This design was run with modified .lib files in place of the original ASAP7 PDK's. Gate delays, capacitances and power were changed (see the excerpt below), so these are not the results of the original ASAP7. The PDK's .lef, .gds and wire RC files are unchanged.

`src/rtl/arm7tdmi_mul_seq.sv`:
```
// rtl/arm7tdmi_mul_seq.sv - multiply instruction sequencer (issuing side of the multiply datapath)
//
// Purpose: sequences one decoded MUL/MLA/UMULL/UMLAL/SMULL/SMLAL. Source
// registers are read one per cycle through a single register-file read port,
// operands are presented to the multiply unit with mul_en until result_ready,
// then RdLo/RdHi are written back through a single write port with optional
// N/Z update on the final write.
// Optional feature: define ARM7_MUL_TIMING_EN to insert early-termination
// WAIT cycles (m-1) derived from the latched Rs before EXEC.
//
// Ports:
//   clk, rst                    clock, asynchronous active-high reset
//   start, kill                 accept instruction when idle / abandon op
//   ins_rd/rn/rs/rm             register specifiers
//   ins_long/signed/acc/s       instruction form and set-flags
//   busy, done                  op in flight / final-write pulse
//   rf_raddr, rf_rdata          register-file read port (combinational data)
//   rf_we, rf_waddr, rf_wdata   register-file write port
//   mul_en, mul_type, mul_*_o   multiply request and form
//   operand_a/b, acc_hi/lo      operands (Rm, Rs, RdHi, Rn/RdLo)
//   result_hi/lo, result_ready  multiplier result
//   neg_in, zero_in             multiplier N/Z
//   flag_we, flag_n, flag_z     N/Z update strobe and values

module arm7tdmi_mul_seq #(
  parameter int REG_AW = 4
) (
  input  logic              clk,
  input  logic              rst,
  input  logic              start,
  input  logic              kill,
  input  logic [REG_AW-1:0] ins_rd,
  input  logic [REG_AW-1:0] ins_rn,
  input  logic [REG_AW-1:0] ins_rs,
  input  logic [REG_AW-1:0] ins_rm,
  input  logic              ins_long,
  input  logic              ins_signed,
  input  logic              ins_acc,
  input  logic              ins_s,
  output logic              busy,
  output logic              done,
  output logic [REG_AW-1:0] rf_raddr,
  input  logic [31:0]       rf_rdata,
  output logic              rf_we,
  output logic [REG_AW-1:0] rf_waddr,
  output logic [31:0]       rf_wdata,
  output logic              mul_en,
  output logic [1:0]        mul_type,
  output logic              mul_long_o,
  output logic              mul_signed_o,
  output logic              mul_acc_o,
  output logic              mul_sf_o,
  output logic [31:0]       operand_a,
  output logic [31:0]       operand_b,
  output logic [31:0]       acc_hi,
  output logic [31:0]       acc_lo,
  input  logic [31:0]       result_hi,
  input  logic [31:0]       result_lo,
  input  logic              result_ready,
  input  logic              neg_in,
  input  logic              zero_in,
  output logic              flag_we,
  output logic              flag_n,
  output logic              flag_z
);

  typedef enum logic [3:0] {
    S_IDLE,
    S_RD_RM,
    S_RD_RS,
    S_RD_ACLO,
    S_RD_ACHI,
    S_WAIT,
    S_EXEC,
    S_WB_LO,
    S_WB_HI
  } state_t;

  state_t state_q, state_d;
  state_t after_rd;  // state following the last register read

  logic [REG_AW-1:0] rd_q, rn_q, rs_q, rm_q;
  logic              long_q, signed_q, acc_q, s_q;
  logic [31:0]       operand_a_q, operand_b_q, acc_hi_q, acc_lo_q;
  logic [31:0]       res_hi_q, res_lo_q;
  logic              n_q, z_q;

  wire accept = (state_q == S_IDLE) && start && !kill;

`ifdef ARM7_MUL_TIMING_EN
  logic [31:0] rs_val;
  logic        ones_ok;
  logic        need_wait;
  logic [1:0]  wait_load;  // WAIT cycles minus one
  logic [1:0]  wait_cnt_q;

  always_comb begin
    // Rs is still on rf_rdata while in RD_RS; afterwards it is latched.
    rs_val    = (state_q == S_RD_RS) ? rf_rdata : operand_b_q;
    // Unsigned long forms only terminate early on leading zeros.
    ones_ok   = !long_q || signed_q;
    need_wait = 1'b1;
    wait_load = 2'd2;
    if (rs_val[31:8] == 24'h0 || (ones_ok && rs_val[31:8] == 24'hFF_FFFF)) begin
      need_wait = 1'b0;
      wait_load = 2'd0;
    end else if (rs_val[31:16] == 16'h0 || (ones_ok && rs_val[31:16] == 16'hFFFF)) begin
      wait_load = 2'd0;
    end else if (rs_val[31:24] == 8'h0 || (ones_ok && rs_val[31:24] == 8'hFF)) begin
      wait_load = 2'd1;
    end
    after_rd = need_wait ? S_WAIT : S_EXEC;
  end

  always_ff @(posedge clk or posedge rst) begin
    if (rst) begin
      wait_cnt_q <= 2'd0;
    end else if (state_d == S_WAIT && state_q != S_WAIT) begin
      wait_cnt_q <= wait_load;
    end else if (state_q == S_WAIT) begin
      wait_cnt_q <= wait_cnt_q - 2'd1;
    end
  end
`else
  always_comb after_rd = S_EXEC;
`endif

  always_comb begin
    state_d  = state_q;
    rf_raddr = '0;
    rf_we    = 1'b0;
    rf_waddr = '0;
    rf_wdata = 32'h0;
    mul_en   = 1'b0;
    done     = 1'b0;
    flag_we  = 1'b0;
    if (state_q != S_IDLE && kill) begin
      // Abandon: all write/request strobes stay at their defaults.
      state_d = S_IDLE;
    end else begin
      case (state_q)
        S_IDLE: if (accept) state_d = S_RD_RM;
        S_RD_RM: begin
          rf_raddr = rm_q;
          state_d  = S_RD_RS;
        end
        S_RD_RS: begin
          rf_raddr = rs_q;
          state_d  = acc_q ? S_RD_ACLO : after_rd;
        end
        S_RD_ACLO: begin
          rf_raddr = rn_q;
          state_d  = long_q ? S_RD_ACHI : after_rd;
        end
        S_RD_ACHI: begin
          rf_raddr = rd_q;
          state_d  = after_rd;
        end
        S_WAIT: begin
`ifdef ARM7_MUL_TIMING_EN
          if (wait_cnt_q == 2'd0) state_d = S_EXEC;
`else
          state_d = S_EXEC;
`endif
        end
        S_EXEC: begin
          mul_en = 1'b1;
          if (result_ready) state_d = S_WB_LO;
        end
        S_WB_LO: begin
          rf_we    = 1'b1;
          rf_wdata = res_lo_q;
          if (long_q) begin
            rf_waddr = rn_q;
            state_d  = S_WB_HI;
          end else begin
            rf_waddr = rd_q;
            done     = 1'b1;
            flag_we  = s_q;
            state_d  = S_IDLE;
          end
        end
        S_WB_HI: begin
          rf_we    = 1'b1;
          rf_waddr = rd_q;
          rf_wdata = res_hi_q;
          done     = 1'b1;
          flag_we  = s_q;
          state_d  = S_IDLE;
        end
        default: state_d = S_IDLE;
      endcase
    end
  end

  always_ff @(posedge clk or posedge rst) begin
    if (rst) begin
      state_q     <= S_IDLE;
      rd_q        <= '0;
      rn_q        <= '0;
      rs_q        <= '0;
      rm_q        <= '0;
      long_q      <= 1'b0;
      signed_q    <= 1'b0;
      acc_q       <= 1'b0;
      s_q         <= 1'b0;
      operand_a_q <= 32'h0;
      operand_b_q <= 32'h0;
      acc_hi_q    <= 32'h0;
      acc_lo_q    <= 32'h0;
      res_hi_q    <= 32'h0;
      res_lo_q    <= 32'h0;
      n_q         <= 1'b0;
      z_q         <= 1'b0;
    end else begin
      state_q <= state_d;
      if (accept) begin
        rd_q     <= ins_rd;
        rn_q     <= ins_rn;
        rs_q     <= ins_rs;
        rm_q     <= ins_rm;
        long_q   <= ins_long;
        signed_q <= ins_signed;
        acc_q    <= ins_acc;
        s_q      <= ins_s;
      end
      if (!kill) begin
        case (state_q)
          S_RD_RM:   operand_a_q <= rf_rdata;
          S_RD_RS:   operand_b_q <= rf_rdata;
          S_RD_ACLO: acc_lo_q    <= rf_rdata;
          S_RD_ACHI: acc_hi_q    <= rf_rdata;
          S_EXEC: begin
            if (result_ready) begin
              res_hi_q <= result_hi;
              res_lo_q <= result_lo;
              n_q      <= neg_in;
              z_q      <= zero_in;
            end
          end
          default: ;
        endcase
      end
    end
  end

  assign busy         = (state_q != S_IDLE);
  assign mul_type     = {long_q, acc_q};
  assign mul_long_o   = long_q;
  assign mul_signed_o = signed_q;
  assign mul_acc_o    = acc_q;
  assign mul_sf_o     = s_q;
  assign operand_a    = operand_a_q;
  assign operand_b    = operand_b_q;
  assign acc_hi       = acc_hi_q;
  assign acc_lo       = acc_lo_q;
  assign flag_n       = flag_we & n_q;
  assign flag_z       = flag_we & z_q;

endmodule

```
`config.mk`:
```
export PLATFORM = asap7
export DESIGN_NAME = arm7tdmi_mul_seq
export DESIGN_NICKNAME = d
export VERILOG_FILES = /design/src/rtl/arm7tdmi_mul_seq.sv
export SDC_FILE = /design/constraint.sdc
export NUM_CORES = 1
export LEC_CHECK = 0
export ABC_AREA = 1
export BC_NLDM_LIB_FILES = /design/modified/asap7sc7p5t_AO_RVT_FF_nldm_211120.lib /design/modified/asap7sc7p5t_INVBUF_RVT_FF_nldm_220122.lib /design/modified/asap7sc7p5t_OA_RVT_FF_nldm_211120.lib /design/modified/asap7sc7p5t_SIMPLE_RVT_FF_nldm_211120.lib /design/modified/asap7sc7p5t_SEQ_RVT_FF_nldm_220123.lib
export BUFFER_PORTS_ARGS = -buffer_cell BUFx2_ASAP7_75t_R
export CORE_MARGIN = 3
export CORE_UTILIZATION = 51
export CORNER = BC
export CTS_BUF_LIST = BUFx4_ASAP7_75t_R BUFx8_ASAP7_75t_R BUFx16f_ASAP7_75t_R
export DETAILED_ROUTE_END_ITERATION = 7
export PLACE_DENSITY_LB_ADDON = 0.08
export SETUP_SLACK_MARGIN = 5.0
export SLEW_MARGIN = 20
export SYNTH_ARGS = -nofsm -noshare
export SYNTH_HDL_FRONTEND = slang
export SYNTH_SLANG_ARGS = --single-unit
```
`constraint.sdc`:
```
# times in ps, capacitances in fF
create_clock -name clk -period 240 [get_ports clk]
set_input_delay 24 -clock clk [delete_from_list [all_inputs] [get_ports clk]]
set_output_delay 24 -clock clk [all_outputs]
set_load 2 [all_outputs]
```
`asap7_excerpts/config.mk`:
```
# From asap7/config.mk (excerpt)
# The design's config.mk overrides what is set with ?=.
export DONT_USE_CELLS          = *x1p*_ASAP7* *xp*_ASAP7*
export DONT_USE_CELLS          += SDF* ICG*
export PLACE_DENSITY ?= 0.60
export MIN_ROUTING_LAYER       ?= M2
export MIN_CLK_ROUTING_LAYER   ?= M4
export MAX_ROUTING_LAYER       ?= M7
```
`asap7_excerpts/tech.lef`:
```
# From asap7/lef/asap7_tech_1x_201209.lef (excerpt)
LAYER M1
  TYPE ROUTING ;
  DIRECTION VERTICAL ;
  PITCH 0.036 ;
  WIDTH 0.018 ;
END M1
LAYER M2
  TYPE ROUTING ;
  DIRECTION HORIZONTAL ;
  WIDTH 0.018 ;
  PITCH 0.045 0.036 ;
END M2
LAYER M3
  TYPE ROUTING ;
  DIRECTION VERTICAL ;
  PITCH 0.036 ;
  WIDTH 0.018 ;
END M3
LAYER M4
  TYPE ROUTING ;
  DIRECTION HORIZONTAL ;
  PITCH 0.048 ;
  WIDTH 0.024 ;
END M4
LAYER M5
  TYPE ROUTING ;
  DIRECTION VERTICAL ;
  PITCH 0.048 ;
  WIDTH 0.024 ;
END M5
LAYER M6
  TYPE ROUTING ;
  DIRECTION HORIZONTAL ;
  PITCH 0.064 ;
  WIDTH 0.032 ;
END M6
LAYER M7
  TYPE ROUTING ;
  DIRECTION VERTICAL ;
  PITCH 0.064 ;
  WIDTH 0.032 ;
  TYPE ROUTING ;
  DIRECTION VERTICAL ;
END M7
# From asap7/lef/asap7sc7p5t_28_R_1x_220121a.lef (excerpt)
SITE asap7sc7p5t
  CLASS CORE ;
  SIZE 0.054 BY 0.270 ;
END asap7sc7p5t
```
`asap7_excerpts/setRC.tcl`:
```
# From asap7/setRC.tcl (excerpt)
# Resistance in kohm and capacitance in fF, per um of wire. Final timing uses extracted values instead.
set_layer_rc -layer M2 -resistance 4.62311E-02 -capacitance 1.84542E-01
set_layer_rc -layer M3 -resistance 3.63251E-02 -capacitance 1.53955E-01
set_layer_rc -layer M4 -resistance 2.03083E-02 -capacitance 1.89434E-01
set_layer_rc -layer M5 -resistance 1.93005E-02 -capacitance 1.71593E-01
set_layer_rc -layer M6 -resistance 1.18619E-02 -capacitance 1.76146E-01
set_layer_rc -layer M7 -resistance 1.25311E-02 -capacitance 1.47030E-01
set_wire_rc -signal -resistance 3.23151E-02 -capacitance 1.73323E-01
set_wire_rc -clock -resistance 5.13971E-02 -capacitance 1.44549E-01
```
`asap7_excerpts/modified/cells.lib`:
```
/* modified .lib (not the original values) */
/* An excerpt, not the whole library; the values are the modified ones that the flow read. Cells:
   for some kinds of gate, the type with the most instances after synthesis of the first run. It
   also covers part of the worst setup path after layout of the first run. Delay tables are given
   for some arcs of that path, cut to the rows and columns near its slews and loads. Where several
   tables fit an arc's edges, the slowest sets its delay; tables that set no delay on this path are
   left out. The other tables are samples, cut to their first index points. Units and nominal
   conditions, the same in each file, are given once. Other cells, attributes and tables are
   omitted. */
/* /design/modified/asap7sc7p5t_AO_RVT_FF_nldm_211120.lib (modified) */
library (asap7sc7p5t_AO_RVT_FF_nldm_211120) {
  delay_model : table_lookup;
  capacitive_load_unit (1,ff);
  leakage_power_unit : "1pW";
  time_unit : "1ps";
  voltage_unit : "1V";
  nom_voltage : 0.77;
  lu_table_template (delay_template_7x7_x1) {
    variable_1 : input_net_transition;
    variable_2 : total_output_net_capacitance;
  }
  cell (AOI21x1_ASAP7_75t_R) {
    area : 0.11664;
    leakage_power () {
      value : 50.8993;
    }
    pin (Y) {
      direction : output;
      function : "(!A1 * !B) + (!A2 * !B)";
      timing () {
        related_pin : "A1";
        timing_sense : negative_unate;
        timing_type : combinational;
        cell_rise (delay_template_7x7_x1) {
          index_1 ("5, 10");
          index_2 ("0.36, 0.72");
          values ( \
            "5.37133, 6.30393", \
            "6.21752, 7.25429" \
          );
        }
      }
    }
    pin (A1) {
      direction : input;
      capacitance : 1.1654;
    }
    pin (A2) {
      direction : input;
      capacitance : 1.02438;
    }
    pin (B) {
      direction : input;
      capacitance : 1.16712;
    }
  }
}
/* /design/modified/asap7sc7p5t_INVBUF_RVT_FF_nldm_220122.lib (modified) */
library (asap7sc7p5t_INVBUF_RVT_FF_nldm_211120) {
  lu_table_template (delay_template_7x7_x1) {
    variable_1 : input_net_transition;
    variable_2 : total_output_net_capacitance;
  }
  power_lut_template (power_template_7x7_x1) {
    variable_1 : input_transition_time;
    variable_2 : total_output_net_capacitance;
  }
  cell (BUFx2_ASAP7_75t_R) {
    area : 0.0729;
    leakage_power () {
      value : 56.5361;
    }
    pin (Y) {
      direction : output;
      function : "A";
      timing () {
        related_pin : "A";
        timing_sense : positive_unate;
        timing_type : combinational;
        cell_fall (delay_template_7x7_x1) {
          index_1 ("10, 20");
          index_2 ("1.44, 2.88");
          values ( \
            "8.71914, 10.0022", \
            "10.532, 11.8201" \
          );
        }
      }
    }
    pin (A) {
      direction : input;
      capacitance : 0.513567;
    }
  }
  cell (INVx1_ASAP7_75t_R) {
    area : 0.04374;
    leakage_power () {
      value : 26.093;
    }
    pin (Y) {
      direction : output;
      function : "!A";
      timing () {
        related_pin : "A";
        timing_sense : negative_unate;
        timing_type : combinational;
        cell_fall (delay_template_7x7_x1) {
          index_1 ("5, 10, 20, 40");
          index_2 ("2.88, 5.76, 11.52, 23.04");
          values ( \
            "5.83761, 9.83952, 17.8231, 33.7619", \
            "6.82182, 10.7848, 18.7534, 34.6898", \
            "8.61534, 12.7495, 20.6612, 36.6215", \
            "11.2166, 16.3499, 24.5441, 40.4831" \
          );
        }
      }
      internal_power () {
        related_pin : "A";
        rise_power (power_template_7x7_x1) {
          index_1 ("5, 10, 20");
          index_2 ("0.72, 1.44");
          values ( \
            "0.226365, 0.233135", \
            "0.217951, 0.222025", \
            "0.22089, 0.222482" \
          );
        }
      }
    }
    pin (A) {
      direction : input;
      capacitance : 0.546973;
    }
  }
}
/* /design/modified/asap7sc7p5t_OA_RVT_FF_nldm_211120.lib (modified) */
library (asap7sc7p5t_OA_RVT_FF_nldm_211120) {
  lu_table_template (delay_template_7x7_x1) {
    variable_1 : input_net_transition;
    variable_2 : total_output_net_capacitance;
  }
  cell (OAI21x1_ASAP7_75t_R) {
    area : 0.11664;
    leakage_power () {
      value : 110.805;
    }
    pin (Y) {
      direction : output;
      function : "(!A1 * !A2) + (!B)";
    }
    pin (A1) {
      direction : input;
      capacitance : 1.18964;
    }
    pin (A2) {
      direction : input;
      capacitance : 1.03576;
    }
    pin (B) {
      direction : input;
      capacitance : 1.32373;
    }
  }
  cell (OAI22x1_ASAP7_75t_R) {
    area : 0.1458;
    pin (Y) {
      direction : output;
      function : "(!A1 * !A2) + (!B1 * !B2)";
      timing () {
        related_pin : "B2";
        timing_sense : negative_unate;
        timing_type : combinational;
        when : "(A1 * !A2 * !B1)";
        cell_fall (delay_template_7x7_x1) {
          index_1 ("10, 20, 40");
          index_2 ("0.72, 1.44, 2.88");
          values ( \
            "6.6825, 7.96987, 10.4133", \
            "7.75164, 9.24686, 11.9643", \
            "9.31011, 11.0791, 14.2724" \
          );
        }
      }
    }
    pin (A1) {
      direction : input;
      capacitance : 1.14973;
    }
    pin (A2) {
      direction : input;
      capacitance : 1.28178;
    }
    pin (B1) {
      direction : input;
      capacitance : 1.06021;
    }
    pin (B2) {
      direction : input;
      capacitance : 1.19929;
    }
  }
}
/* /design/modified/asap7sc7p5t_SIMPLE_RVT_FF_nldm_211120.lib (modified) */
library (asap7sc7p5t_SIMPLE_RVT_FF_nldm_250407) {
  lu_table_template (delay_template_7x7) {
    variable_1 : input_net_transition;
    variable_2 : total_output_net_capacitance;
  }
  power_lut_template (power_template_7x7) {
    variable_1 : input_transition_time;
    variable_2 : total_output_net_capacitance;
  }
  cell (AND2x2_ASAP7_75t_R) {
    area : 0.08748;
    pin (Y) {
      direction : output;
      function : "(A * B)";
      timing () {
        related_pin : "B";
        timing_sense : positive_unate;
        timing_type : combinational;
        cell_fall (delay_template_7x7) {
          index_1 ("20, 40");
          index_2 ("1.44, 2.88");
          values ( \
            "12.5756, 14.0685", \
            "15.7983, 17.3856" \
          );
        }
      }
    }
    pin (A) {
      direction : input;
      capacitance : 0.435456;
    }
    pin (B) {
      direction : input;
      capacitance : 0.444298;
    }
  }
  cell (AND3x1_ASAP7_75t_R) {
    area : 0.08748;
    cell_leakage_power : 45.1376;
    leakage_power () {
      value : 45.1376;
    }
    pin (Y) {
      direction : output;
      function : "(A * B * C)";
    }
    pin (A) {
      direction : input;
      capacitance : 0.503058;
    }
    pin (B) {
      direction : input;
      capacitance : 0.471584;
    }
    pin (C) {
      direction : input;
      capacitance : 0.496971;
    }
  }
  cell (NAND2x1_ASAP7_75t_R) {
    area : 0.08748;
    cell_leakage_power : 56.9578;
    leakage_power () {
      value : 56.9578;
    }
    pin (Y) {
      direction : output;
      function : "(!A) + (!B)";
      timing () {
        related_pin : "B";
        timing_sense : negative_unate;
        timing_type : combinational;
        cell_rise (delay_template_7x7) {
          index_1 ("80, 160");
          index_2 ("0.72, 1.44");
          values ( \
            "16.6071, 20.993", \
            "23.526, 29.1687" \
          );
        }
      }
      internal_power () {
        related_pin : "B";
        rise_power (power_template_7x7) {
          index_1 ("5, 10, 20");
          index_2 ("0.72, 1.44, 2.88");
          values ( \
            "0.466186, 0.509692, 0.549499", \
            "0.425189, 0.462935, 0.506839", \
            "0.410695, 0.433276, 0.46357" \
          );
        }
      }
    }
    pin (A) {
      direction : input;
      capacitance : 0.776866;
    }
    pin (B) {
      direction : input;
      capacitance : 0.777996;
    }
  }
  cell (NOR2x1_ASAP7_75t_R) {
    area : 0.08748;
    cell_leakage_power : 56.8824;
    leakage_power () {
      value : 56.8824;
    }
    pin (Y) {
      direction : output;
      function : "(!A * !B)";
      timing () {
        related_pin : "A";
        timing_sense : negative_unate;
        timing_type : combinational;
        cell_rise (delay_template_7x7) {
          index_1 ("5, 10, 20");
          index_2 ("0.72, 1.44, 2.88");
          values ( \
            "5.69748, 7.28375, 10.3863", \
            "6.72087, 8.35777, 11.4758", \
            "8.03932, 9.99096, 13.4556" \
          );
        }
      }
    }
    pin (A) {
      direction : input;
      capacitance : 1.10033;
    }
    pin (B) {
      direction : input;
      capacitance : 1.11523;
    }
  }
  cell (OR3x1_ASAP7_75t_R) {
    area : 0.08748;
    cell_leakage_power : 44.4121;
    leakage_power () {
      value : 44.4121;
    }
    pin (Y) {
      direction : output;
      function : "(A) + (B) + (C)";
      timing () {
        related_pin : "A";
        timing_sense : positive_unate;
        timing_type : combinational;
        cell_rise (delay_template_7x7) {
          index_1 ("5, 10");
          index_2 ("0.72, 1.44");
          values ( \
            "6.69031, 8.08429", \
            "7.63277, 9.02852" \
          );
        }
      }
    }
    pin (A) {
      direction : input;
      capacitance : 0.653695;
    }
    pin (B) {
      direction : input;
      capacitance : 0.613187;
    }
    pin (C) {
      direction : input;
      capacitance : 0.646268;
    }
  }
  cell (TIEHIx1_ASAP7_75t_R) {
    area : 0.04374;
    cell_leakage_power : 0.916737;
    leakage_power () {
      value : 0.916737;
    }
    pin (H) {
      direction : output;
      function : "1";
    }
  }
}
/* /design/modified/asap7sc7p5t_SEQ_RVT_FF_nldm_220123.lib (modified) */
library (asap7sc7p5t_SEQ_RVT_FF_nldm_220123) {
  lu_table_template (delay_template_7x7) {
    variable_1 : input_net_transition;
    variable_2 : total_output_net_capacitance;
  }
  power_lut_template (passive_power_template_7x1) {
    variable_1 : input_transition_time;
  }
  cell (DFFASRHQNx1_ASAP7_75t_R) {
    area : 0.37908;
    leakage_power () {
      value : 120.123;
    }
    pin (QN) {
      direction : output;
      function : "IQN";
      timing () {
        related_pin : "CLK";
        timing_sense : non_unate;
        timing_type : rising_edge;
        cell_fall (delay_template_7x7) {
          index_1 ("5, 10");
          index_2 ("2.88, 5.76, 11.52");
          values ( \
            "24.3134, 29.3227, 37.4014", \
            "25.1131, 30.1209, 38.1993" \
          );
        }
      }
    }
    pin (CLK) {
      direction : input;
      capacitance : 0.39749;
      internal_power () {
        when : "(!D * !RESETN * !SETN * !QN)";
        rise_power (passive_power_template_7x1) {
          index_1 ("5, 10");
          values ( \
            "0.62217, 0.613168" \
          );
        }
      }
    }
    pin (D) {
      direction : input;
      capacitance : 0.492509;
    }
    pin (RESETN) {
      direction : input;
      capacitance : 0.634298;
    }
    pin (SETN) {
      direction : input;
      capacitance : 0.919923;
    }
    ff (IQN,IQNN) {
      clear : "!SETN";
      clocked_on : "CLK";
      next_state : "!D";
      preset : "!RESETN";
    }
  }
}
```
(results with the modified .lib)
### Yosys cells after proc, flatten, opt, wreduce, memory -nomap -nowiden

Index checks and enable logic that the tools add are counted.

* equal/unequal tests: 10
* multiplexer cells: 24
* bitwise logic cells: 3
* reductions and logical operators: 14

Operators by type and width (number)
* $pmux W32 S2: 1
* $mux W32: 1
* $mux W4: 7
* $pmux W4 S7: 1
* $eq A4 B3 Y1 const B: 4
* $pmux W4 S4: 1
* $reduce_and A2 Y1: 5
* $eq A4 B2 Y1 const B: 2
* $mux W1: 8
* $pmux W4 S2: 1
* $eq A4 B1 Y1 const B: 1
* $eq A4 B4 Y1 const B: 1
* $logic_not A4 Y1: 1
* $pmux W1 S2: 2
* $reduce_bool A4 Y1: 1
* $reduce_or A2 Y1: 2
* $logic_and A1 B1 Y1: 3
* $mux W3: 1
* $ne A3 B2 Y1 const B: 1
* $ne A3 B3 Y1 const B: 1
* $reduce_and A3 Y1: 1
* $and A1 B1 Y1: 2
* $mux W2: 1
* $logic_not A1 Y1: 1
* $not A1 Y1: 1

* logic and storage cells: 68
* flip-flop bits (word level): 218
* output and inout bits: 181

### Depth between registers and ports, before layout

Gate-level depths: netlist of the first run.

* word-level depth: 6
* mapped depth: 9
* depth with buffers taken out: 7

### Worst setup path before layout of the first run

Ideal clock, no wire load.

* kind: register to output
* start point: register state_q[3]
* end point: output port rf_wdata[10]
* path slack: 108.1 ps
* arrival time: 107.9 ps
* stages on the path, launching flop included: 6
* cells stage by stage: DFFASRHQNx1 > NAND2x2 > OAI21x1 > NAND2x2 > BUFx6f > OAI22x1

* longest elaborated chain between the ends: 3
* elaborated cells between the ends (all ways): 6
* classes of those cells: eq/ne (2); mux (2); reduce/logical (2)

Ends and longest elaborated chain
* start: declaration: RTL line 79 `state_t state_q, state_d;`
* start signal: assignment: RTL line 216 `state_q <= state_d;`
* $eq A4 B4 Y1 (tied with other cells): RTL line 141 `case (state_q)`
* $pmux W32 S2 or $logic_and A1 B1 Y1 (tied branches): RTL line 141, 137
* $mux W32 *: RTL line 137 `if (state_q != S_IDLE && kill) begin`
* end: declaration: RTL line 46 `output logic [31:0] rf_wdata,`

Every way passes the cells marked *; elsewhere a longest branch is shown, timed or not.

### Final worst setup path of the first run

* start point: register state_q[1]
* end point: output port rf_wdata[26]

Same word-level chain as after synthesis.

### Use of the excerpt's cells after synthesis of the first run

Cells by type
* INVx1: number 259, total area 11.329 um^2
* DFFASRHQNx1: number 218, total area 82.639 um^2
* NAND2x1: number 190, total area 16.621 um^2
* NOR2x1: number 86, total area 7.523 um^2
* AOI21x1: number 80, total area 9.331 um^2
* OAI21x1: number 77, total area 8.981 um^2
* OAI22x1: number 33, total area 4.811 um^2
* BUFx2: number 31, total area 2.260 um^2
* AND3x1: number 16, total area 1.400 um^2
* AND2x2: number 6, total area 0.525 um^2
* OR3x1: number 4, total area 0.350 um^2
* TIEHIx1: number 1, total area 0.044 um^2
* other types (11): number 125, total area 12.495 um^2
* total: number 1126, total area 158.310 um^2

### Worst setup path after layout of the first run, arc by arc

Loads are pin plus wire capacitance. Wire resistance can move a delay away from a plain table lookup.

* kind: register to output
* clock arrival at the launching flip-flop: 39.6 ps

Arcs
* DFFASRHQNx1: pins CLK -> QN, edge in and out rise -> fall, wire delay to the input 0.0 ps, input slew 7.2 ps, fanout 6, load capacitance 6.20 fF, cell delay 30.1 ps, arrival at the output 69.7 ps
* NAND2x1: pins A -> Y, edge in and out fall -> rise, wire delay to the input 0.4 ps, input slew 22.9 ps, fanout 3, load capacitance 2.39 fF, cell delay 16.5 ps, arrival at the output 86.6 ps
* INVx1: pins A -> Y, edge in and out rise -> fall, wire delay to the input 0.1 ps, input slew 20.0 ps, fanout 16, load capacitance 10.71 fF, cell delay 18.7 ps, arrival at the output 105.5 ps
* AND2x2: pins B -> Y, edge in and out fall -> fall, wire delay to the input 0.9 ps, input slew 35.6 ps, fanout 2, load capacitance 1.46 fF, cell delay 15.1 ps, arrival at the output 121.4 ps
* BUFx3: pins A -> Y, edge in and out fall -> fall, wire delay to the input 0.0 ps, input slew 5.4 ps, fanout 32, load capacitance 31.12 fF, cell delay 11.0 ps, arrival at the output 132.5 ps
* NAND2x1: pins B -> Y, edge in and out fall -> rise, wire delay to the input 27.1 ps, input slew 86.8 ps, fanout 1, load capacitance 1.36 fF, cell delay 21.2 ps, arrival at the output 180.7 ps
* OAI22x1: pins B2 -> Y, edge in and out rise -> fall, wire delay to the input 0.1 ps, input slew 23.7 ps, fanout 1, load capacitance 0.70 fF, cell delay 8.0 ps, arrival at the output 188.8 ps
* BUFx2: pins A -> Y, edge in and out fall -> fall, wire delay to the input 0.1 ps, input slew 19.6 ps, fanout 1, load capacitance 2.58 fF, cell delay 11.3 ps, arrival at the output 200.2 ps

* arrival time: 200.6 ps
* required time: 216.0 ps
* path slack: 15.4 ps

(results with the modified .lib)
==> results by stage, run 1 <==
Critical path:
- The required time of the critical path is around 220 ps.
- The worst setup path is captured at a primary output.
- Of all nets on the critical path, the largest fanout is 32.
- The critical path is of the register to primary output type.
- The arrival time at the worst endpoint is 201 ps.
- STA classifies the critical path startpoint as a register.

Logic synthesis:
- The post-synthesis cell type count is 23.
- The post-synthesis compound-gate area fraction is 19.5%.
- The fraction of synthesis flops using an asynchronous set or reset pin is 100%.
- The synthesized design contains approximately 220 register bits.
- The number of synthesis warnings is 1.
- The main combinational cell family by area after synthesis is compound AO/OA/AOI/OAI gates.
- The mean cell area of the mapped netlist is 0.141 µm².
- Synthesis handed over a netlist of between 1,000 and 1,500 instances.
- In this run the cell area of the synthesized design comes to 158 µm².
- The adder-cell area share of the yosys netlist is 0%.
- The synthesized netlist devotes 17.9% of its cell area to simple gates.
- In the synthesized netlist the dominant register cell turns out to be DFFASRHQNx1_ASAP7_75t_R.
- The xor/xnor cell area share of the yosys netlist is 0%.
- Sequential cells were found to cover 52.2% of the synthesized design area.

Layout:
- Cells fill 69.1% of the core in the end.
- After filler insertion, the fill cell instance count of the layout stands at 1,651.
- The number of nets in the final layout is between 1,500 and 2,000.
- Summing all multi-input logic gate instances after layout gives between 50 and 60 µm².
- Of the cells placed in the final design, the portion with a size suffix greater than 1 is 33.8%.
- The footprint of the flip-flops and latches is a little over 80 µm².
- The antenna diode instance count is 0.
- The relative area change from synthesis to final layout is 32.5%.

Timing:
- The clock arrives with 4.66 ps of skew.
- The number of max-slew violations in the final report is 0.
- The count of endpoints failing hold in the final timing report is 0.
- The smallest clock period supported by the final layout is computed as 225 ps.
- Setup violations remaining at the end of the flow were counted as 0.
- Of the available clock period, the critical path in the final layout requires ~94%.
- Setup repair after global routing left no endpoint under its margin.
- The final setup TNS is 0 ps.
- In this run the tightest slew margin relative to its limit is 33.8%.
- For the pin with the worst max-slew slack, the measured transition is 212 ps.
- Derived from the worst setup path, the maximum achievable clock frequency is 4450 MHz.

Die:
- The row count is 64.
- The floorplan die area is ~560 µm².
- The horizontal extent of the die is 23.6 µm.
- For this configuration, the core starts out at a cell density of 52.2%.
- The area of the placeable core is 303 µm².
- Measured along the y axis, the die boundary spans 23.6 µm.
- The count of boundary I/O pins is 304.

Global route:
- Entering global routing, the biggest net connects 74 pins.
- The total routing usage reported by global routing is under 10%.
- The global-route wire length before repair is 6.26 mm.
- The number of global-route vias before repair was 10,900.
- The remaining global-route overflow is 0.

Route:
- The number of DRC markers in iteration 0 is 217.
- The final routed DRC violation total is 0.
- Dividing the detail-routed via count by the number of cells gives approximately 6.2.
- The residual antenna-violating net count after detailed routing is 0.
- The routed wire length is 4.16 mm.
- Detailed routing inserted a total of 12,000 vias.
- After detailed routing, the average wire length per cell comes to 2.14 µm.
- The count of TritonRoute iterations in the first routing pass is 3.

Clock tree:
- The TritonCTS clock tree is built.
- The largest buffer count on any clock path is 3.
- In this run the clock root is driven by a BUFx4_ASAP7_75t_R.
- In this run the number of H-tree levels came out at 1.
- The clock latency at the later pin of the worst-skew pair is 40 ps.
- The register clock-pin slew on the reported worst setup and hold paths is 7 ps.
- The number of clock sinks seen by CTS is 218.
- Clock tree synthesis inserted a total of 25 buffers.

Place:
- The total half-perimeter wirelength after legalization and detailed placement is ~3.2 mm.
- Routability-driven placement finished with a final weighted congestion of 0.560.
- During placement, the flow inserted port buffers numbering 303.

Power:
- The reported leakage power is 74.8 nW.
- Across the VDD grid, the largest voltage drop is 0.00922 V.
- The cell area power density is 44,100 nW/µm².
- The sum of internal, switching and leakage power is 0.00924 W.

Run status:
- The run finished with clean final reports.

Flow run:
- The max-capacitance violation count is 0.

Min path:
- In this run the worst hold path is classified as input port to register.
==> final cells by class <==
cell class	instances	area share, %
inverters	261	5.47
repair buffers	489	17.4
clock inverters	3	0.0834
multi-input cells	586	28.2
clock buffers	42	3.12
tie cells	218	4.55
well taps	128	1.78
flip-flops and latches	218	39.4
==> logic make-up (layout without fill, tap and decap cells) <==
logic type,Yosys count,in the layout
buffers and inverters,321,795
and+or+nand+nor,319,319
AOI/OAI and AO/OA,267,267
DFF,218,218
other,1,218
==> flip-flops by register name, indices dropped and copies added, names as in the netlist, 32 cells and up <==
register and flops:
acc_hi 32, acc_lo 32, operand_a 32, operand_b 32, res_hi_q 32, res_lo_q 32
==> cell usage in the layout, fill, tap and decap left out, types with 2 or more instances in the layout <==
| master | count |
|---|---|
| AND4x1_ASAP7_75t_R | 9 |
| OAI21x1_ASAP7_75t_R | 77 |
| OR3x1_ASAP7_75t_R | 4 |
| BUFx6f_ASAP7_75t_R | 9 |
| NOR2x1_ASAP7_75t_R | 86 |
| DFFASRHQNx1_ASAP7_75t_R | 218 |
| BUFx8_ASAP7_75t_R | 31 |
| BUFx2_ASAP7_75t_R | 470 |
| BUFx3_ASAP7_75t_R | 10 |
| OA21x2_ASAP7_75t_R | 65 |
| OAI22x1_ASAP7_75t_R | 33 |
| BUFx4_ASAP7_75t_R | 11 |
| NAND2x1_ASAP7_75t_R | 190 |
| AND3x1_ASAP7_75t_R | 16 |
| OR2x2_ASAP7_75t_R | 2 |
| INVx1_ASAP7_75t_R | 258 |
| AO21x1_ASAP7_75t_R | 12 |
| INVx2_ASAP7_75t_R | 6 |
| AOI21x1_ASAP7_75t_R | 80 |
| NAND2x2_ASAP7_75t_R | 4 |
| TIEHIx1_ASAP7_75t_R | 218 |
| AND2x2_ASAP7_75t_R | 6 |
==> where the power goes <==
group	switching [W]	total, W	internal, W
sequential	0.000343	0.00487	0.00452
combinational	0.00153	0.00321	0.00167
clock	0.000409	0.00117	0.000762
==> metrics by stage <==
step | cells | hold slack, ps | setup WS [ps] | instance area (µm²)
final | 1945 | 2.06 | 15.4 | 210
after global routing | 1945 | 0.0185 | 13.5 | 210
after floorplan | 1343 | 19.9 | 13.0 | 168
after global placement | 1733 | 20.5 | 70.9 | 191
after CTS | 1938 | 0.134 | 26.4 | 209
after detailed placement | 1733 | 20.7 | 67.1 | 191
==> metal layers <==
metal  wire length (µm)  vias to the layer above  GRT usage (%)
M7                    0                        -              0
M6                    0                        0              0
M5                  253                        0           2.98
M4                  690                      191           5.63
M3                 1860                      804           16.4
M2                 1360                     6433           18.1
M1                    -                     4540              -
==> critical path, stage by stage (launching register included) <==
cell and delay, ps:
DFFASRHQNx1_ASAP7_75t_R 30, NAND2x1_ASAP7_75t_R 16, INVx1_ASAP7_75t_R 19, AND2x2_ASAP7_75t_R 15, BUFx3_ASAP7_75t_R 11, NAND2x1_ASAP7_75t_R 21, OAI22x1_ASAP7_75t_R 8, BUFx2_ASAP7_75t_R 11
==> path summary, 6_finish.rpt <==
check,endpoint,from,cells after the start,slack [ps]
worst max-delay path,rf_wdata[26],state_q[1],7,15
worst min-delay path,res_hi_q[11],result_hi[11],4,2
worst max register to register,operand_a[26],state_q[3],6,38
worst min register to register,operand_a[15],operand_a[15],1,21
max in group asynchronous,operand_a[9],rst,3,171
min in group asynchronous,acc_lo[27],rst,2,3
==> cells in the mapped netlist, types with 3 or more instances <==
library cell	n	area (µm²)
NAND2x2_ASAP7_75t_R	4	0.583
OR3x1_ASAP7_75t_R	4	0.350
NOR2x1_ASAP7_75t_R	86	7.52
AND3x1_ASAP7_75t_R	16	1.40
INVx1_ASAP7_75t_R	259	11.3
AND2x2_ASAP7_75t_R	6	0.525
OA21x2_ASAP7_75t_R	65	6.63
BUFx3_ASAP7_75t_R	24	2.10
AND4x1_ASAP7_75t_R	9	0.919
OAI21x1_ASAP7_75t_R	77	8.98
BUFx2_ASAP7_75t_R	31	2.26
OAI22x1_ASAP7_75t_R	33	4.81
AO21x1_ASAP7_75t_R	12	1.05
NAND2x1_ASAP7_75t_R	190	16.6
BUFx6f_ASAP7_75t_R	3	0.437
DFFASRHQNx1_ASAP7_75t_R	218	82.6
AOI21x1_ASAP7_75t_R	80	9.33
==> repair_timing <==
| action | CTS | global route |
|---|---|---|
| resized for setup | 0 | 0 |
| hold endpoints to repair | 144 | 7 |
| setup buffers | 0 | 0 |
| hold buffers | 160 | 7 |
No activity file was read; power rests on OpenSTA's default activity.
==> inputs of run 2 (changes only) <==
- ABC_AREA: 1 -> not set
- TNS_END_PERCENT: not set -> 10
(results with the modified .lib)
==> results by stage, run 2 <==
Layout:
- The final core utilization was 68.8% (-0.39 points).
- The relative area change from synthesis to final layout is 31.5%.
- The cell area after layout is 196 µm² (-6.3%).
- The leading cell type in the layout, fill and taps excluded is BUFx2_ASAP7_75t_R.
- The footprint of the flip-flops and latches is 82.6 µm² (unchanged).
- The number of filler instances in the final layout is 1,555 (-5.8%).
- In the layout the commonest cells are BUFx2_ASAP7_75t_R, DFFASRHQNx1_ASAP7_75t_R, TIEHIx1_ASAP7_75t_R.
- The antenna diode instance count was 0 (unchanged).
- The number of nets in the final layout came to 1,760 (-8.4%).
- The fraction of layout instances using a drive strength above 1 is 43.8% (+10 points).
- The area occupied by multi-input gates is 51.5 µm² (-13%).

Critical path:
- The worst stage delay on the critical path is 35 ps (+5 ps).
- The worst reg2reg path depth is 5 (-1).
- The critical-path cell with the highest stage delay is DFFASRHQNx1_ASAP7_75t_R.
- The critical path goes through NAND2x1, OR4x1, OA21x2, NOR3x1, BUFx2.
- The arrival time at the worst endpoint is 184 ps (-16 ps).
- The largest fanout on the critical path came to 14 (-56%).
- The required time of the critical path is 216 ps (about the same).
- The worst setup path is launched from a register.
- By startpoint and endpoint, the worst setup path is classified as register to primary output.
- The category of the worst setup path capture point is a primary output.

Logic synthesis:
- The top cell type's share of synthesized area is 55.3% (+3.1 points).
- The cell type with the highest aggregate area in the netlist is DFFASRHQNx1_ASAP7_75t_R.
- The post-synthesis compound-gate area fraction was 23.3% (+3.9 points).
- By area the synthesized netlist is led by DFFASRHQNx1_ASAP7_75t_R, OA21x2_ASAP7_75t_R, NAND2x1_ASAP7_75t_R.
- The xor/xnor cell area share of the yosys netlist is 0% (unchanged).
- The post-synthesis cell type count is 28 (+22%).
- The most common cell in the synthesized netlist is DFFASRHQNx1_ASAP7_75t_R.
- The fraction of synthesis flops using an asynchronous set or reset pin is 100% (unchanged).
- The most used flip-flop cell after synthesis is DFFASRHQNx1_ASAP7_75t_R.
- The mean cell area of the mapped netlist is 0.147 µm² (+4.7%).
- The main combinational cell family by area after synthesis is compound AO/OA/AOI/OAI gates.
- The number of synthesis warnings is 1 (unchanged).
- The adder-cell area share of the yosys netlist is 0% (unchanged).
- In the synthesized netlist, the cells that appear most often are DFFASRHQNx1_ASAP7_75t_R, OA21x2_ASAP7_75t_R, INVx1_ASAP7_75t_R.
- The part of the Yosys area used for sequential elements is 55.3% (+3.1 points).
- The simple logic cell fraction of the synthesized area is 11.2% (-6.7 points).
- The gate count after technology mapping is 1,015 (-9.9%).
- The number of synthesized register bits is 218 (unchanged).
- The netlist area before placement was 149 µm² (-5.6%).

Route:
- The count of TritonRoute iterations in the first routing pass is 4 (+1).
- The detailed-routed wire length on M4 is 612 µm (-11%).
- The wire length on M2 is 1.38 mm (+1.1%).
- The final routed DRC violation total is 0 (unchanged).
- The vias per cell came to 6.45 (+4.8%).
- The routed wire length is 4.21 mm (+1.0%).
- The wire length per cell after detailed routing came to 2.36 µm (+10%).
- The number of DRC markers in iteration 0 is 268 (+24%).
- The routed wire length on M3 is 1.92 mm (+3.6%).
- Routed signal wires occupy layers up through M5.
- The total number of vias is 11,500 (-4.1%).
- The residual antenna-violating net count after detailed routing is 0 (unchanged).

Clock tree:
- The number of cells upsized or downsized after cts is 0 (unchanged).
- The maximum level of the CTS H-tree is 1 (unchanged).
- TritonCTS built the clock tree.
- The largest buffer count on any clock path was 3 (unchanged).
- The number of clock sinks seen by CTS is 218 (unchanged).
- The post-CTS repair timing setup buffer count is 0 (unchanged).
- The clock latency at the later pin of the worst-skew pair was 39 ps (about the same).
- The register clock-pin slew on the reported worst setup and hold paths is 7 ps (about the same).
- The root cell of the clock tree is BUFx4_ASAP7_75t_R.
- The number of buffers created by CTS is 26 (+4.0%).

Place:
- The pre-CTS setup slack came to 71.2 ps (+4.13 ps).
- The routability congestion estimate from global placement was 0.533 (-4.8%).
- The total half-perimeter wirelength after legalization and detailed placement is 3.17 mm (-2.0%).
- The post-placement cell area is 181 µm² (-5.0%).
- The number of buffers inserted by port buffering is 303 (unchanged).

Die:
- The row count is 62 (-3.1%).
- The starting density of the core is 52.3% (+0.095 points).
- The area of the placeable core is 286 µm² (-5.8%).
- The horizontal extent of the die is 23.1 µm (-2.1%).
- The floorplan die area was 534 µm² (-4.2%).
- The count of boundary I/O pins is 304 (unchanged).
- The floorplan die height is 23.1 µm (-2.1%).

Global route:
- The global-route wire length before repair was 6.26 mm (about the same).
- The number of global-route vias before repair is 10,500 (-3.5%).
- The remaining global-route overflow is 0 (unchanged).
- The total routing usage reported by global routing is 9.19% (+0.44 points).
- The largest net degree at the start of global routing is 67 (-9.5%).

Timing:
- Setup repair after global routing left no endpoint under its margin.
- The count of endpoints failing hold in the final timing report was 0 (unchanged).
- The measured slew at the worst slew-check pin is 118 ps (-94.2 ps).
- The clock period minus final worst setup slack is 208 ps (-16.4 ps).
- The clock tree skew after final layout was 3.23 ps (-1.43 ps).
- The final clock period utilization by the worst path is 86.7% (-6.9 points).
- The number of max-slew violations in the final report was 0 (unchanged).
- The remaining max-slew budget at the tightest pin is 63.2% (+29 points).
- The maximum achievable frequency is 4800 MHz (+7.9%).
- The final setup TNS is 0 ps (unchanged).
- The minimum setup slack in the final design is 31.8 ps (+16.4 ps).
- The number of endpoints failing setup at the final stage is 0 (unchanged).

Power:
- The power spent charging and discharging nets is 0.00200 W (-12%).
- The internal portion of total power came to 0.00690 W (-0.85%).
- The switching part of the total power is 22.5% (-2.3 points).
- The cell area power density is 45,300 nW/µm² (+2.8%).
- The reported leakage power came to 74.4 nW (-0.44%).
- The worst voltage drop across the vdd grid was 0.0137 V (+49%).
- The share of total power in sequential cells is 50.3% (-2.3 points).
- The share of power burned in combinational logic is 37.2% (+2.5 points).
- The portion of total power attributed to the clock network is 12.6% (about the same).
- The sum of internal, switching and leakage power is 0.00890 W (-3.7%).

Min path:
- The worst hold path belongs to the class input port to asynchronous set/reset pin.

Run status:
- The run finished with clean final reports.

Flow run:
- The max-capacitance violation count was 0 (unchanged).
## run 2: changes by cell type after synthesis, moves of 11 or more
| cell | before | now |
|---|---|---|
| AO21x1_ASAP7_75t_R | 12 | 71 |
| NAND2x1_ASAP7_75t_R | 190 | 151 |
| AOI21x1_ASAP7_75t_R | 80 | 4 |
| INVx1_ASAP7_75t_R | 259 | 207 |
| OA21x2_ASAP7_75t_R | 65 | 215 |
| BUFx2_ASAP7_75t_R | 31 | 42 |
| AND3x1_ASAP7_75t_R | 16 | 1 |
| OAI21x1_ASAP7_75t_R | 77 | 0 |
| NOR2x1_ASAP7_75t_R | 86 | 1 |
## run 2: path summary, 6_finish.rpt
| kind | end | slack (ps) | from |
|---|---|---|---|
| max reg2reg | res_lo_q[7] | 66 | state_q[2] |
| max | flag_z | 32 | state_q[0] |
| max in group asynchronous | operand_b[17] | 177 | rst |
| min in group clk | rn_q[2] | 3 | ins_rn[2] |
| min reg2reg | state_q[2] | 28 | state_q[3] |
| min | rd_q[0] | 1 | rst |
## run 2: area by class of cell
| type | count | area share (%) |
|---|---|---|
| sequential | 218 | 42.1 |
| multi-input combinational | 516 | 26.2 |
| timing repair buffer | 448 | 17.1 |
| tie | 218 | 4.86 |
| inverter | 209 | 4.68 |
| clock buffer | 37 | 2.96 |
| tap | 124 | 1.84 |
| clock inverter | 9 | 0.304 |
## run 2: power by group through the flow
| stage | clock network, W | logic [W] | registers [W] |
|---|---|---|---|
| 3_5_place_dp | 0 | 0.00329 | 0.00450 |
| 3_3_place_gp | 0 | 0.00326 | 0.00450 |
| 2_1_floorplan | 0 | 0.00258 | 0.00444 |
| 5_1_grt | 0.00117 | 0.00346 | 0.00451 |
| 4_1_cts | 0.00113 | 0.00335 | 0.00447 |
| 6_report | 0.00112 | 0.00331 | 0.00447 |
## run 2: cells by family (layout without fill, tap and decap cells)
| group | count (synthesis) | count (layout) |
|---|---|---|
| AO/OA/AOI/OAI | 333 | 333 |
| buffers and inverters | 280 | 703 |
| flip-flops | 218 | 218 |
| other | 1 | 218 |
| AND/OR/NAND/NOR | 183 | 183 |
## run 2: metrics by stage
step                hold WS, ps  instances
global route              0.734       1779
floorplan                  26.0       1232
global placement           27.7       1614
CTS                        1.34       1779
detailed placement         27.2       1614
finish                    0.980       1779
## run 2: per-layer routing
layer,vias to the layer above,GRT usage (%)
M1,4222,-
M2,6248,18.9
M3,784,17.5
M4,219,5.19
M5,0,3.67
M6,0,0
M7,-,0
## run 2: what timing repair did
action / 4_1_cts / 5_1_grt
endpoints found under the setup margin: 0 / 0
hold endpoints to repair: 211 / 0
hold buffers: 119 / 0
## run 2: critical path, delay by kind of cell (launching register included)
kind	cells	cell delay [ps]
AND/OR/NAND/NOR	3	66
flip-flops	1	35
AO/OA/AOI/OAI	1	30
buffers and inverters	1	10
==> inputs of run 3 (changes only) <==
--- a/config.mk
+++ b/config.mk
@@ -12,3 +12,3 @@
 export CORNER = BC
-export CTS_BUF_LIST = BUFx4_ASAP7_75t_R BUFx8_ASAP7_75t_R BUFx16f_ASAP7_75t_R
+export CTS_BUF_LIST = BUFx16f_ASAP7_75t_R
 export DETAILED_ROUTE_END_ITERATION = 7
--- a/constraint.sdc
+++ b/constraint.sdc
@@ -4,2 +4,2 @@
 set_output_delay 24 -clock clk [all_outputs]
-set_load 2 [all_outputs]
+set_load 1 [all_outputs]
(results with the modified .lib)
==> results by stage, run 3 (same netlist as run 2, synthesis figures left out) <==
Route:
- The count of TritonRoute iterations in the first routing pass was 4 (unchanged).
- The routed wire length came to 4.11 mm (-2.4%).
- The final routed DRC violation total is 0 (unchanged).
- The residual antenna-violating net count after detailed routing is 0 (unchanged).
- The wire length per cell after detailed routing was 2.51 µm (+6.0%).
- The total number of vias was 10,700 (-6.5%).
- The vias per cell is 6.54 (+1.5%).
- The number of DRC markers in iteration 0 came to 259 (-3.4%).

Timing:
- Setup repair after global routing left no endpoint under its margin.
- The final clock period utilization by the worst path is 83.1% (-3.6 points).
- The number of max-slew violations in the final report is 0 (unchanged).
- The number of endpoints failing setup at the final stage came to 0 (unchanged).
- The final setup TNS came to 0 ps (unchanged).
- The clock tree skew after final layout is 3.66 ps (+0.435 ps).
- The minimum hold slack is 5.71 ps (+4.73 ps).
- The clock period minus final worst setup slack is 199 ps (-8.75 ps).
- The remaining max-slew budget at the tightest pin was 54.9% (-8.3 points).
- The maximum achievable frequency came to 5010 MHz (+4.4%).
- The minimum setup slack in the final design is 40.6 ps (+8.75 ps).
- The measured slew at the worst slew-check pin is 144 ps (+26.7 ps).
- The count of endpoints failing hold in the final timing report is 0 (unchanged).

Clock tree:
- The post-CTS repair timing setup buffer count is 0 (unchanged).
- The number of cells upsized or downsized after cts is 0 (unchanged).
- The largest buffer count on any clock path is 3 (unchanged).
- The root cell of the clock tree is BUFx16f_ASAP7_75t_R.
- TritonCTS built the clock tree.
- The register clock-pin slew on the reported worst setup and hold paths is 15 ps (+8 ps).
- The total of hold buffers inserted after clock tree synthesis is 0 (-100%).
- The maximum level of the CTS H-tree was 1 (unchanged).
- The clock latency at the later pin of the worst-skew pair is 30 ps (-9 ps).
- The number of buffers created by CTS is 13 (-50%).
- The number of clock sinks seen by CTS is 218 (unchanged).

Run status:
- The flow ran to the end, and the final reports show no timing, DRC or antenna violations.

Die:
- The count of boundary I/O pins is 304 (unchanged).
- The floorplan die height is 23.1 µm (unchanged).
- The horizontal extent of the die came to 23.1 µm (unchanged).
- The starting density of the core is 52.3% (unchanged).
- The row count is 62 (unchanged).
- The floorplan die area was 534 µm² (unchanged).
- The area of the placeable core was 286 µm² (unchanged).

Global route:
- The largest net degree at the start of global routing came to 59 (-12%).
- The global-route wire length before repair is 6.01 mm (-4.0%).
- The total routing usage reported by global routing was 8.93% (-0.26 points).
- The remaining global-route overflow was 0 (unchanged).
- The number of global-route vias before repair is 9,662 (-8.3%).

Critical path:
- The category of the worst setup path capture point is a primary output.
- The startpoint class of the critical path is a register.
- The largest fanout on the critical path was 18 (+4).
- The critical path is of the register to primary output type.
- The arrival time at the worst endpoint came to 175 ps (-9 ps).
- The required time of the critical path is 216 ps (about the same).

Power:
- The worst voltage drop across the vdd grid is 0.0127 V (-7.6%).
- The sum of internal, switching and leakage power was 0.00856 W (-3.8%).
- The reported leakage power was 71.0 nW (-4.6%).
- The cell area power density came to 45,800 nW/µm² (+1.1%).

Place:
- The total half-perimeter wirelength after legalization and detailed placement is 3.21 mm (+1.3%).
- The pre-CTS setup slack is 73.4 ps (+2.13 ps).
- The routability congestion estimate from global placement was 0.544 (+2.1%).
- The number of buffers inserted by port buffering was 303 (unchanged).
- The post-placement cell area is 182 µm² (+0.19%).

Flow run:
- The max-capacitance violation count came to 0 (unchanged).

Layout:
- The cell area after layout is 187 µm² (-4.9%).
- Leaving out fill and tap cells, the most frequent cell in the layout is BUFx2_ASAP7_75t_R.
- The fraction of layout instances using a drive strength above 1 is 38.4% (-5.4 points).
- The antenna diode instance count came to 0 (unchanged).
- In the layout the commonest cells are BUFx2_ASAP7_75t_R, DFFASRHQNx1_ASAP7_75t_R, TIEHIx1_ASAP7_75t_R.
- The number of nets in the final layout is 1,632 (-7.3%).
- The relative area change from synthesis to final layout is 25.0%.

Min path:
- The type of the tightest min-delay check is input port to register.
==> run 3: changes by cell type in the layout (fill, tap and decap cells not counted), moves of 3 or more <==
| cell | previous run | this run |
|---|---|---|
| BUFx16f_ASAP7_75t_R | 0 | 13 |
| INVx2_ASAP7_75t_R | 10 | 4 |
| BUFx8_ASAP7_75t_R | 28 | 0 |
| INVx1_ASAP7_75t_R | 206 | 209 |
| BUFx2_ASAP7_75t_R | 422 | 303 |
| BUFx3_ASAP7_75t_R | 18 | 22 |
| BUFx4_ASAP7_75t_R | 9 | 0 |
==> run 3: routing by layer <==
layer	wire (µm)	track usage, %	vias up
M2	1320	18.1	5838
M5	362	4.31	2
M1	-	-	3954
M4	623	5.40	223
M6	0	0	0
M3	1800	16.4	707
M7	0	0	-
==> run 3: final timing paths <==
kind                              from            end  slack [ps]  cells past startpoint
min in group asynchronous          rst      acc_lo[7]           7                      2
min reg2reg                 state_q[3]     state_q[2]          28                      1
max in group asynchronous          rst  operand_a[20]         162                      3
max reg2reg                 state_q[0]      acc_hi[3]          81                      5
min                        rf_rdata[4]   operand_a[4]           6                      2
max                         state_q[0]   rf_wdata[11]          41                      4
==> run 3: stage by stage <==
stage	util, %	std cells
after floorplan	-	1232
after CTS	65.4	1639
after global routing	65.4	1639
after detailed placement	63.6	1618
after global placement	63.6	1618
final	65.4	1639
==> run 3: area by class of cell <==
type                            instances  area, µm²
Timing Repair Buffer                  333       25.2
Fill cell                            1618       98.9
Tie cell                              218       9.54
Sequential cell                       218       82.6
Inverter                              209       9.19
Multi-Input combinational cell        516       51.5
Clock buffer                           13       4.17
Tap cell                              124       3.62
Clock inverter                          8      0.977
==> run 3: critical path, stage by stage, from the launching register on <==
cell,delay [ps]
DFFASRHQNx1_ASAP7_75t_R,36
OR5x1_ASAP7_75t_R,46
BUFx6f_ASAP7_75t_R,15
OAI22x1_ASAP7_75t_R,14
BUFx2_ASAP7_75t_R,10
==> run 3: power breakdown <==
group / switching, W / internal, W / total [W]
Sequential: 0.000409 / 0.00406 / 0.00446
Clock: 0.000420 / 0.000575 / 0.000995
Combinational: 0.000999 / 0.00210 / 0.00310
Total: 0.00183 / 0.00673 / 0.00856
